File: src/rtl/vram_arb_pkg.sv
// vram_arb_pkg: shared widths, FSM state encoding and the pending-operation record
// used by the CPU-to-tile-RAM arbiter and its posted-write buffer.
package vram_arb_pkg;

  localparam int VRAM_AW = 10;
  localparam int VRAM_DW = 8;

  typedef enum logic [2:0] {
    IDLE,
    WAIT_WIN,
    ACCESS,
    CAPTURE,
    DONE
  } arb_state_t;

  typedef struct packed {
    logic [VRAM_AW-1:0] addr;
    logic [VRAM_DW-1:0] data;
    logic               is_wr;
  } vram_op_t;

endpackage

File: src/rtl/vram_wrbuf.sv
// vram_wrbuf: one-entry posted-write buffer. A CPU write parks here so the Z80 is
// released at once; the arbiter pops the entry after the write reaches the tile RAM.
module vram_wrbuf
  import vram_arb_pkg::*;
(
  input  logic     clk,
  input  logic     rst_n,
  input  logic     i_push,
  input  logic     i_pop,
  input  vram_op_t i_op,
  output vram_op_t o_op,
  output logic     o_full
);

  logic     r_full;
  vram_op_t r_op;

  // Occupancy flag: set on push, cleared once the buffered write has been issued.
  always_ff @(posedge clk or negedge rst_n) begin
    if (!rst_n) begin
      r_full <= 1'b0;
    end else if (i_push) begin
      r_full <= 1'b1;
    end else if (i_pop) begin
      r_full <= 1'b0;
    end
  end

  // Payload capture on push.
  // NOTE: the payload is storage qualified by r_full, so it needs no reset; only
  // the valid flag is reset, which also discards any pending write.
  always_ff @(posedge clk) begin
    if (i_push) begin
      r_op <= i_op;
    end
  end

  assign o_op   = r_op;
  assign o_full = r_full;

endmodule

File: src/rtl/vram_cpu_arbiter.sv
// vram_cpu_arbiter: holds the Z80 on WAIT until composite blank has been stable for
// SETTLE cycles, then issues one strobe to the tile generator RAM port. Writes can be
// posted through a one-entry buffer, which drains ahead of any new CPU access.
module vram_cpu_arbiter
  import vram_arb_pkg::*;
#(
  parameter int unsigned SETTLE    = 2,
  parameter bit          POSTED_WR = 1'b1
) (
  input  logic               clk,
  input  logic               rst_n,
  input  logic               cmpblk,
  input  logic               cpu_sel,
  input  logic               cpu_rdn,
  input  logic               cpu_wrn,
  input  logic [VRAM_AW-1:0] cpu_addr,
  input  logic [VRAM_DW-1:0] cpu_din,
  output logic [VRAM_DW-1:0] cpu_dout,
  output logic               cpu_waitn,
  output logic               vram_rdn,
  output logic               vram_wrn,
  output logic [VRAM_AW-1:0] vram_addr,
  output logic [VRAM_DW-1:0] vram_din,
  input  logic [VRAM_DW-1:0] vram_dout,
  output logic               wbuf_full
);

  localparam logic [2:0] SETTLE_CNT = 3'(SETTLE);

  arb_state_t         r_state;
  logic               r_src_buf;   // current access services the posted buffer
  vram_op_t           r_op;
  logic [2:0]         r_win_cnt;
  logic               r_vram_rdn;
  logic               r_vram_wrn;
  logic [VRAM_AW-1:0] r_vram_addr;
  logic [VRAM_DW-1:0] r_vram_din;
  logic [VRAM_DW-1:0] r_cpu_dout;

  logic     w_req;
  logic     w_req_wr;
  logic     w_win_ok;
  logic     w_post_accept;
  logic     w_pop;
  logic     w_buf_full;
  vram_op_t w_req_op;
  vram_op_t w_buf_op;
  vram_op_t w_cur_op;

  // Both strobes low is treated as a write.
  assign w_req         = cpu_sel & (~cpu_rdn | ~cpu_wrn);
  assign w_req_wr      = ~cpu_wrn;
  assign w_req_op      = '{addr: cpu_addr, data: cpu_din, is_wr: w_req_wr};
  assign w_win_ok      = cmpblk && (r_win_cnt == SETTLE_CNT);
  assign w_post_accept = POSTED_WR && (r_state == IDLE) && w_req && w_req_wr && !w_buf_full;
  assign w_pop         = (r_state == ACCESS) && r_src_buf && cmpblk;
  assign w_cur_op      = r_src_buf ? w_buf_op : r_op;

  vram_wrbuf u_wrbuf (
    .clk    (clk),
    .rst_n  (rst_n),
    .i_push (w_post_accept),
    .i_pop  (w_pop),
    .i_op   (w_req_op),
    .o_op   (w_buf_op),
    .o_full (w_buf_full)
  );

  // Blank-window counter: restarts on every rising cmpblk, saturates at SETTLE.
  always_ff @(posedge clk or negedge rst_n) begin
    if (!rst_n) begin
      r_win_cnt <= '0;
    end else if (!cmpblk) begin
      r_win_cnt <= '0;
    end else if (r_win_cnt != SETTLE_CNT) begin
      r_win_cnt <= r_win_cnt + 3'd1;
    end
  end

  // Access sequencer with registered strobe, address, data and read-capture outputs.
  // NOTE: every state element here uses non-blocking assignment so all registers
  // update from the same pre-edge values, regardless of statement order.
  always_ff @(posedge clk or negedge rst_n) begin
    if (!rst_n) begin
      r_state     <= IDLE;
      r_src_buf   <= 1'b0;
      r_op        <= '0;
      r_vram_rdn  <= 1'b1;
      r_vram_wrn  <= 1'b1;
      r_vram_addr <= '0;
      r_vram_din  <= '0;
      r_cpu_dout  <= '0;
    end else begin
      r_vram_rdn <= 1'b1;
      r_vram_wrn <= 1'b1;
      case (r_state)
        IDLE: begin
          if (w_buf_full) begin
            r_src_buf <= 1'b1;
            r_state   <= WAIT_WIN;
          end else if (w_req) begin
            r_src_buf <= 1'b0;
            r_op      <= w_req_op;
            r_state   <= w_post_accept ? DONE : WAIT_WIN;
          end
        end
        WAIT_WIN: begin
          if (!r_src_buf && !r_op.is_wr && !w_req) begin
            r_state <= IDLE;                 // abandoned read; writes always finish
          end else if (w_win_ok) begin
            r_state     <= ACCESS;
            r_vram_rdn  <= w_cur_op.is_wr;
            r_vram_wrn  <= ~w_cur_op.is_wr;
            r_vram_addr <= w_cur_op.addr;
            if (w_cur_op.is_wr) begin
              r_vram_din <= w_cur_op.data;
            end
          end
        end
        ACCESS: begin
          if (!cmpblk) begin
            r_state <= WAIT_WIN;             // window closed under the strobe: retry
          end else if (r_src_buf) begin
            r_src_buf <= 1'b0;
            r_state   <= IDLE;
          end else if (r_op.is_wr) begin
            r_state <= DONE;
          end else begin
            r_state <= CAPTURE;
          end
        end
        CAPTURE: begin
          r_cpu_dout <= vram_dout;
          r_state    <= DONE;
        end
        DONE: begin
          if (!cpu_sel || (cpu_rdn && cpu_wrn)) begin
            r_state <= IDLE;
          end
        end
        default: r_state <= IDLE;
      endcase
    end
  end

  // WAIT is combinational so the Z80 is stalled in the very cycle it asks.
  // NOTE: cpu_waitn gets a default before the case so no path leaves it unassigned,
  // which would otherwise infer a latch.
  always_comb begin
    cpu_waitn = 1'b1;
    case (r_state)
      IDLE:                      if (w_req && !w_post_accept) cpu_waitn = 1'b0;
      WAIT_WIN, ACCESS, CAPTURE: if (!r_src_buf || w_req)     cpu_waitn = 1'b0;
      default:                   cpu_waitn = 1'b1;
    endcase
  end

  // The registered strobe is masked by cmpblk so a window that closes during
  // ACCESS never presents a strobe; the sequencer then retries.
  assign vram_rdn  = r_vram_rdn | ~cmpblk;
  assign vram_wrn  = r_vram_wrn | ~cmpblk;
  assign vram_addr = r_vram_addr;
  assign vram_din  = r_vram_din;
  assign cpu_dout  = r_cpu_dout;
  assign wbuf_full = w_buf_full;

endmodule

File: config.mk
export PLATFORM = asap7
export DESIGN_NAME = vram_cpu_arbiter
export DESIGN_NICKNAME = d
export VERILOG_FILES = /design/src/rtl/vram_arb_pkg.sv /design/src/rtl/vram_wrbuf.sv /design/src/rtl/vram_cpu_arbiter.sv
export SDC_FILE = /design/constraint.sdc
export NUM_CORES = 1
export LEC_CHECK = 0
export ABC_AREA = 1
export BUFFER_PORTS_ARGS = -buffer_cell BUFx2_ASAP7_75t_R
export CORE_MARGIN = 3
export CORE_UTILIZATION = 40
export CORNER = WC
export CTS_CLUSTER_SIZE = 20
export DETAILED_ROUTE_END_ITERATION = 7
export HOLD_SLACK_MARGIN = 5.0
export PLACE_DENSITY_LB_ADDON = 0.2
export REMOVE_ABC_BUFFERS = 1
export SLEW_MARGIN = 20
export SYNTH_ARGS = -nofsm -noshare
export SYNTH_HDL_FRONTEND = slang
export SYNTH_HIERARCHICAL = 1
export SYNTH_MINIMUM_KEEP_SIZE = 0
export SYNTH_SLANG_ARGS = --single-unit
export TNS_END_PERCENT = 1
File: constraint.sdc
# times in ps, capacitances in fF
create_clock -name clk -period 615 [get_ports clk]
set_clock_uncertainty 5 [all_clocks]
set_input_delay 30.75 -clock clk [delete_from_list [all_inputs] [get_ports clk]]
set_output_delay 30.75 -clock clk [all_outputs]
set_load 5 [all_outputs]
---- Word level (Yosys, flattened, before mapping) ----
Cells that the tools add are included.
word-level totals
  register bits ........................... 74
  bits of input ports ..................... 32
  output and inout port bits .............. 30
  word-level logic and storage cells ...... 92
operators by class
  $add $sub $neg .......................... 1
  eq/ne operators ......................... 11
  mux-type cells .......................... 28
  bitwise gates (word level) .............. 10
  reduce and logical (&&, ||, !) cells .... 27
operator list
  cell                                                    count
  2-to-1 mux 3 bit                                        11
  2-to-1 mux 19 bit                                       1
  case mux 3 bit (5 select lines)                         1
  2-to-1 mux 1 bit                                        13
  AND reduction 3 bit                                     4
  logical AND 1 bit                                       10
  equality test 3 x 2 -> 1 bit (second input constant)    3
  logical NOT 1 bit                                       6
  inequality test 3 x 2 -> 1 bit (second input constant)  2
  NOT 1 bit                                               6
  inequality test 2 bit (second input constant)           2
  case mux 1 bit (2 select lines)                         2
  AND reduction 4 bit                                     1
  nonzero test 2 bit                                      2
  adder 3 x 1 -> 3 bit (second input constant)            1
  equality test 3 x 1 -> 1 bit (second input constant)    1
  equality test 3 bit (second input constant)             1
  logical NOT 3 bit                                       1
  inequality test 3 bit (second input constant)           1
  bitwise OR 1 bit                                        3
  OR reduction 3 bit                                      1
  logical OR 1 bit                                        2
  inequality test 2 x 1 -> 1 bit (second input constant)  1
  AND 1 bit                                               1

---- Longest topological paths before layout ----
Gate-level depths: netlist (run 1).
  depth in word-level cells ............... 10
  gate-level depth with buffers ........... 10
  mapped depth without buffers ............ 8

---- Modules after synthesis ----
The synthesis (run 1) kept the hierarchy.
by module, submodules not included
  module            instances  cells each  area an instance (µm²)  seq. area each (µm²)
  vram_cpu_arbiter  1          295         42.311                  20.470
  vram_wrbuf        1          85          11.664                  5.919

---- Worst setup path after synthesis (run 1) ----
OpenSTA, ideal clock, no wires.
  path kind ............................... register to register
  from .................................... reg u_wrbuf.r_full (netlist: u_wrbuf/o_full)
  to ...................................... reg u_wrbuf.r_op (netlist bit u_wrbuf/o_op[10])
  library setup time ...................... 29.9 ps
  arrival time ............................ 452.0 ps
  setup slack ............................. 128.1 ps
  cell stages (with the launch flop) ...... 10
  period minus slack after synthesis ...... 486.9 ps
  path through ............................ DFFASRHQNx1 > INVx1 > INVx1 > AND3x1 > BUFx6f > NAND2x1 > INVx1 > BUFx12f > BUFx12f > OAI21x1
between the ends
  cells in the longest elaborated chain, start to end .. 2
RTL lines
  item                      RTL line                RTL
  start: declaration        vram_wrbuf.sv:15        logic r_full;
  start signal: assignment  vram_wrbuf.sv:21        r_full <= 1'b0;
  start signal: assignment  vram_wrbuf.sv:23        r_full <= 1'b1;
  start signal: assignment  vram_wrbuf.sv:25        r_full <= 1'b0;
  logical NOT 1 bit         vram_cpu_arbiter.sv:55  assign w_post_accept = POSTED_WR && (r_state == IDLE) && w_req && w_req_wr && !w_buf_full;
  logical AND 1 bit         vram_cpu_arbiter.sv:55
  net w_post_accept         vram_cpu_arbiter.sv:43  logic w_post_accept;
  end signal: assignment    vram_wrbuf.sv:34        r_op <= i_op;
  end: declaration          vram_wrbuf.sv:16        vram_op_t r_op;
The timed path passes the listed nets, and every way through them passes these cells.
A chain may end at the register's enable or synchronous reset.

---- Worst setup path after layout (run 1) ----
  from .................................... reg r_state[2]
  to ...................................... reg u_wrbuf.r_op (netlist bit u_wrbuf/o_op[13])
between the ends
  cells in the longest elaborated chain, start to end .. 4
RTL lines
  item                            RTL line                 RTL
  start: declaration              vram_cpu_arbiter.sv:30   arb_state_t r_state;
  start signal: assignment        vram_cpu_arbiter.sv:104  r_state <= w_post_accept ? DONE : WAIT_WIN;
  logical NOT 3 bit               vram_cpu_arbiter.sv:55
  logical AND 1 bit (3 in a row)  vram_cpu_arbiter.sv:55
  net w_post_accept               vram_cpu_arbiter.sv:43
The timed path passes the listed nets, and every way through them passes these cells.

==> qor.txt, run 1 <==
Tmin final: 524 ps
CTS H-tree lvls: 3
Final WL: 1040 µm
Final period utilization: 85.2%
CP endpoint: u_wrbuf/o_op[13]
Post-synthesis simple-gate area fraction: 25.2%
Reg2Reg Launch Point: r_state[2]
Hold depth: 4
Critical Path AT: 602 ps
P_leak: 0.625 µW
Ant. Diodes: 0
R2r worst-path depth: 8
Initial cell density of the core: 41.2%
Dpl hpwl: 755 µm
DR DRC count: 0
RSZ-0062 raised after global routing: no
Max-cap violations: 0
Register area share after synthesis: 48.9%
WP data required: 692 ps
FF-to-FF End: u_wrbuf/o_op[13]
All-layer global routing usage: 4.22%
Largest family of logic cells by synthesized area: simple AND/OR/NAND/NOR gates
Hold/Removal Path Class: in2reg
Sw Ratio: 39.9%
Syn Area/Cell: 0.142 µm²
Fill cells: 731
Chip width: 17.6 µm
Vias: 3552
Final std cells w/o fill: 645
Largest net degree at the start of global routing: 40
Final hold vios: 0
Seq cells post-synth: 74
I/O pin cnt: 62
Compound-Gate Fraction of Synth Area: 16.4%
Crit Path Max Fanout: 39
CTS tree: done
Ys flop type: DFFASRHQNx1
Net switching power: 232 µW
IO Port Bufs: 61
Layout cell share with drive strength beyond 1: 30.7%
Synth Cell Area: 54.0 µm²
WL/cell: 1.61 µm
First-pass GRT wire length: 1660 µm
Pwr/cell area: 8530 nW/µm²
RePlAce Congestion: 0.514
CTS buffer count: 9
Worst setup path startpoint: r_state[2]
Congestion Overflow GR: 0
Pre-CTS setup slack: 100 ps
Number of setup violations in the final report: 0
Core ar.: 131 µm²
Final setup margin: 90.8 ps
Slew Viols, Final: 0
Crit end category: flop
Post-synthesis xor/xnor area fraction: 0%
Flop pwr share: 40.2%
Startpoint type of the worst setup path: flop
Comb pwr share: 46.2%
Clk buf depth: 2
Mapped Cells: 380
R2R setup slack: 91 ps
Post-CTS setup repair buffer count: 0
Vias per inst: 5.51
Fraction of registers with async set/reset: 74.3%
Yosys warns: 33
Pint: 350 µW
Outcome: finished, final reports clean
Nets@finish: 588
Die Y: 17.6 µm
Setup CP Type: reg2reg
FMAX: 1910 MHz
Clock Sinks: 74
Vias in the first global route: 3331
Hold slack: 7.83 ps
Initial DRC Count: 74
# rows: 42
Clock latency on the worst-skew pair: 92 ps
Synthesis-to-finish area growth: 26.6%
Clock-pin slew on the worst setup and hold paths: 34 ps
TritonRoute pass-1 iters: 3
Worst vdd ir: 2.49 mV
Post-synthesis adder-cell area fraction: 0%
Die area: 310 µm²
Routed Antenna Nets: 0
Worst slew pin tran: 231 ps
Distinct cell type count after synthesis: 26
Root Driver: BUFx4
Slew margin rel.: 28.0%
Post-Place Cells: 567
Clk pwr share: 13.7%
## what timing repair did
item	4_1_cts	5_1_grt
hold buffers	58	2
endpoints found under the hold margin	82	6
resized for setup	0	0
## registers in the layout, summed over array words and instances, names as in the netlist
signal          count
r_op               19
u_wrbuf/o_op       19
vram_addr          10
cpu_dout            8
vram_din            8
r_state             3
r_win_cnt           3
r_src_buf           1
r_vram_rdn          1
r_vram_wrn          1
u_wrbuf/o_full      1
## cells by family after synthesis
kind of cell / count (synthesis)
buffers and inverters: 79
flip-flops: 74
other: 2
AND/OR/NAND/NOR: 138
AO/OA/AOI/OAI: 87
## layout by cell type, fill, tap and decap left out
master       instances
AND2x2               4
AND3x1               3
AO21x1              46
AO31x2               1
AOI211x1             1
AOI21x1              4
BUFx10               3
BUFx2              124
BUFx24               1
BUFx3                2
BUFx4                9
BUFx4f               2
BUFx6f               2
DFFASRHQNx1         55
DFFHQNx1            19
INVx1               57
INVx2                4
INVx3                3
NAND2x1             60
NAND2x2              3
NAND3x1             10
NAND3x2              2
NOR2x1              53
NOR3x2               1
OA21x2              10
OAI21x1             25
OR2x2                1
OR3x1                1
TIEHIx1             55
## critical path: stages (launching register included)
cell	delay, ps
DFFASRHQNx1	145
NAND3x2	60
INVx2	26
AND3x1	33
NAND2x1	48
INVx2	19
BUFx3	90
NAND2x1	55
OAI21x1	24
## power by group through the flow
stage	clock (µW)	sequential [µW]	combinational, µW
after global routing	85.0	238	286
after detailed placement	0	238	266
after global placement	0	237	263
final	79.6	234	269
after floorplan	0	239	213
after CTS	81.3	235	272
## routing by layer
layer | vias up | GRT usage [%] | wire length, µm
M1 | 1462 | - | -
M2 | 1920 | 9.72 | 452
M3 | 136 | 7.31 | 440
M4 | 34 | 2.07 | 100
M5 | 0 | 1.69 | 46
M6 | 0 | 0 | 0
M7 | - | 0 | 0
## layout make-up
cell class	count	area, µm²	area share [%]
clock buffers	13	1.66	2.43
clock inverters	3	0.219	0.320
inverters	61	2.73	3.99
multi-input cells	225	22.4	32.8
flip-flops and latches	74	26.4	38.6
well taps	84	2.45	3.59
tie cells	55	2.41	3.52
repair buffers	130	10.0	14.7
## worst min path at each step
stage | startpoint | endpoint
finish | cpu_rdn | r_state[0]
global route | cpu_rdn | r_state[0]
CTS | cpu_rdn | r_state[0]
detailed placement | rst_n | r_win_cnt[2]
global placement | rst_n | r_win_cnt[1]
floorplan | rst_n | r_vram_rdn
## metrics by stage
step	utilization (%)	cell area, µm²	power, µW	TNS [ps]
floorplan	-	53.9	453	-5242
global placement	46.8	61.3	501	0
detailed placement	47.1	61.7	504	0
CTS	51.7	67.8	588	0
global route	52.1	68.3	609	0
finish	52.1	68.3	583	0
## cell usage after synthesis, types with 2 or more instances
cell         instances  area (µm²)
AND2x2               4       0.350
AND3x1               3       0.262
NAND2x1             60        5.25
BUFx12f              3       0.787
DFFASRHQNx1         55        20.8
NAND3x1             10        1.60
AOI21x1              4       0.467
NAND3x2              2       0.583
INVx2                3       0.175
TIEHIx1              2      0.0875
INVx1               58        2.54
NOR2x1              53        4.64
OA21x2              10        1.02
BUFx3                4       0.350
BUFx2                4       0.292
AO21x1              46        4.02
NAND2x2              3       0.437
BUFx6f               4       0.583
BUFx4f               3       0.350
OAI21x1             25        2.92
DFFHQNx1            19        5.54
Power figures use the tool's default switching activity.
==> run 2, diff against run 1 <==
- SLEW_MARGIN: 20 -> unset
- clock period: 615 -> 480 ps (I/O delays scaled with it)
==> qor.txt, run 2 (same netlist as run 1, synthesis figures left out) <==
FMAX: 2200 MHz
Vias: 3661 (+3.1%)
Hold depth: 5 (+1)
All-layer global routing usage: 4.41% (+0.19 points)
TritonRoute pass-1 iters: 3 (unchanged)
Chip width: 17.6 µm (unchanged)
R2R setup slack: 48 ps (-43 ps)
Worst vdd ir: 2.94 mV (+18%)
Layout cell share with drive strength beyond 1: 34.5% (+3.9 points)
Post-Place Cells: 569 (+0.35%)
Clk buf depth: 2 (unchanged)
Most common cell after layout, fill and taps aside: BUFx2
Pre-CTS setup slack: 36.8 ps (-63.5 ps)
Synthesis-to-finish area growth: 29.8%
First-pass GRT wire length: 1730 µm (+4.7%)
Slowest stage cell on the critical path: DFFASRHQNx1
Die area: 310 µm² (unchanged)
Vias per inst: 5.40 (-1.9%)
# rows: 42 (unchanged)
Clock latency on the worst-skew pair: 92 ps (about the same)
Largest net degree at the start of global routing: 43 (+7.5%)
Tmin final: 454 ps
Critical Path AT: 425 ps (-177 ps)
Root Driver: BUFx4
FF-to-FF End: vram_din[3]
Number of setup violations in the final report: 0 (unchanged)
I/O pin cnt: 62 (unchanged)
M2 wire length: 459 µm (+1.5%)
WL/cell: 1.60 µm (-0.84%)
RePlAce Congestion: 0.513 (-0.33%)
CTS H-tree lvls: 3 (unchanged)
Final period utilization: 94.6%
Pwr/cell area: 10600 nW/µm² (+25%)
Hold/Removal Path Class: in2reg
WL M3: 457 µm (+3.9%)
Die Y: 17.6 µm (unchanged)
Reg2Reg Launch Point: r_src_buf
WP data required: 451 ps (-241 ps)
IO Port Bufs: 61 (unchanged)
CP endpoint: cpu_waitn
Vias in the first global route: 3416 (+2.6%)
DR WL M4: 110 µm (+10%)
Ant. Diodes: 0 (unchanged)
CTS buffer count: 9 (unchanged)
Clock-pin slew on the worst setup and hold paths: 34 ps (about the same)
Most frequent cells in the layout: 160 x BUFx2, 60 x NAND2x1, 57 x INVx1
Routed Antenna Nets: 0 (unchanged)
Startpoint type of the worst setup path: flop
Initial DRC Count: 103 (+39%)
RSZ-0062 raised after global routing: no
Setup CP Type: reg2out
Final hold vios: 0 (unchanged)
Core ar.: 131 µm² (unchanged)
Max-cap violations: 0 (unchanged)
P_leak: 0.641 µW (+2.5%)
Dpl hpwl: 768 µm (+1.7%)
Slew Viols, Final: 0 (unchanged)
CTS tree: done
Congestion Overflow GR: 0 (unchanged)
Crit end category: output pin
Worst setup path startpoint: r_state[0]
Outcome: finished, final reports clean
Hold slack: 9.20 ps (+1.37 ps)
Final setup margin: 26.0 ps (-64.8 ps)
Setup TNS Final: 0 ps (unchanged)
Final std cells w/o fill: 678 (+5.1%)
R2r worst-path depth: 6 (-2)
Slew margin rel.: 43.5% (+15 points)
Worst slew pin tran: 181 ps (-49.6 ps)
Initial cell density of the core: 41.2% (unchanged)
Crit Path Max Fanout: 3 (-92%)
Final WL: 1080 µm (+4.2%)
DR DRC count: 0 (unchanged)
Nets@finish: 621 (+5.6%)
Worst-path cell chain: NAND3x2 -> INVx2 -> AND3x1 -> NAND2x1 -> BUFx3 -> NAND3x1 -> BUFx2
Slowest stage delay, CP: 114 ps (-31 ps)
Clock Sinks: 74 (unchanged)
Fill cells: 730 (-0.14%)
==> run 2: cell count changes in the layout (fill, tap and decap cells not counted), sizes merged <==
| cell | delta |
|---|---|
| INV | -3 |
| BUF | +36 |
==> run 2: worst max-delay path, delay by kind of cell, from the launching register on <==
| kind | cells | cell delay, ps |
|---|---|---|
| flip-flops | 1 | 114 |
| AND/OR/NAND/NOR | 4 | 115 |
| buffers and inverters | 3 | 102 |
==> run 2: metrics by stage <==
| stage | instance area (µm²) | total power [µW] | utilization, % |
|---|---|---|---|
| 2_1_floorplan | 53.9 | 580 | - |
| 3_3_place_gp | 61.7 | 644 | 47.1 |
| 3_5_place_dp | 61.7 | 647 | 47.1 |
| 4_1_cts | 68.8 | 750 | 52.5 |
| 5_1_grt | 70.1 | 781 | 53.5 |
| 6_report | 70.1 | 746 | 53.5 |
==> run 2: cell type report <==
type | instances | area, µm² | share of cell area [%]
well taps | 84 | 2.45 | 3.50
repair buffers | 163 | 12.1 | 17.3
multi-input cells | 225 | 22.4 | 32.0
tie cells | 55 | 2.41 | 3.43
inverters | 61 | 2.73 | 3.89
flip-flops and latches | 74 | 26.4 | 37.7
clock buffers | 16 | 1.52 | 2.16
==> run 2: where the power goes <==
part | leakage, µW | switching, µW | internal [µW] | total [µW]
logic | 0.426 | 208 | 156 | 364
registers | 0.191 | 44.5 | 251 | 295
clock network | 0.0233 | 45.9 | 40.1 | 86.0
==> run 2: worst min-delay path by stage <==
stage                       startpoint         endpoint  slack (ps)
after global placement    vram_dout[5]      cpu_dout[5]          56
after detailed placement  vram_dout[1]      cpu_dout[1]          57
after floorplan                  rst_n       r_vram_rdn         -24
after CTS                   cpu_din[7]  u_wrbuf/o_op[8]           5
after global routing        cpu_din[3]          r_op[4]           5
final                       cpu_din[4]  u_wrbuf/o_op[5]           9
==> run 2: what timing repair did <==
item | CTS | global route
hold buffers | 71 | 15
pin swaps | 1 | 1
endpoints found under the setup margin | 1 | 1
setup buffers | 5 | 2
endpoints found under the hold margin | 94 | 21
==> run 2: per-layer routing <==
layer / track usage, % / vias up / share of wire [%]
M7: 0 / - / 0
M6: 0 / 0 / 0
M5: 1.81 / 0 / 5.1
M4: 2.39 / 37 / 10
M3: 7.57 / 135 / 42
M2: 10.0 / 1961 / 42
M1: - / 1528 / -
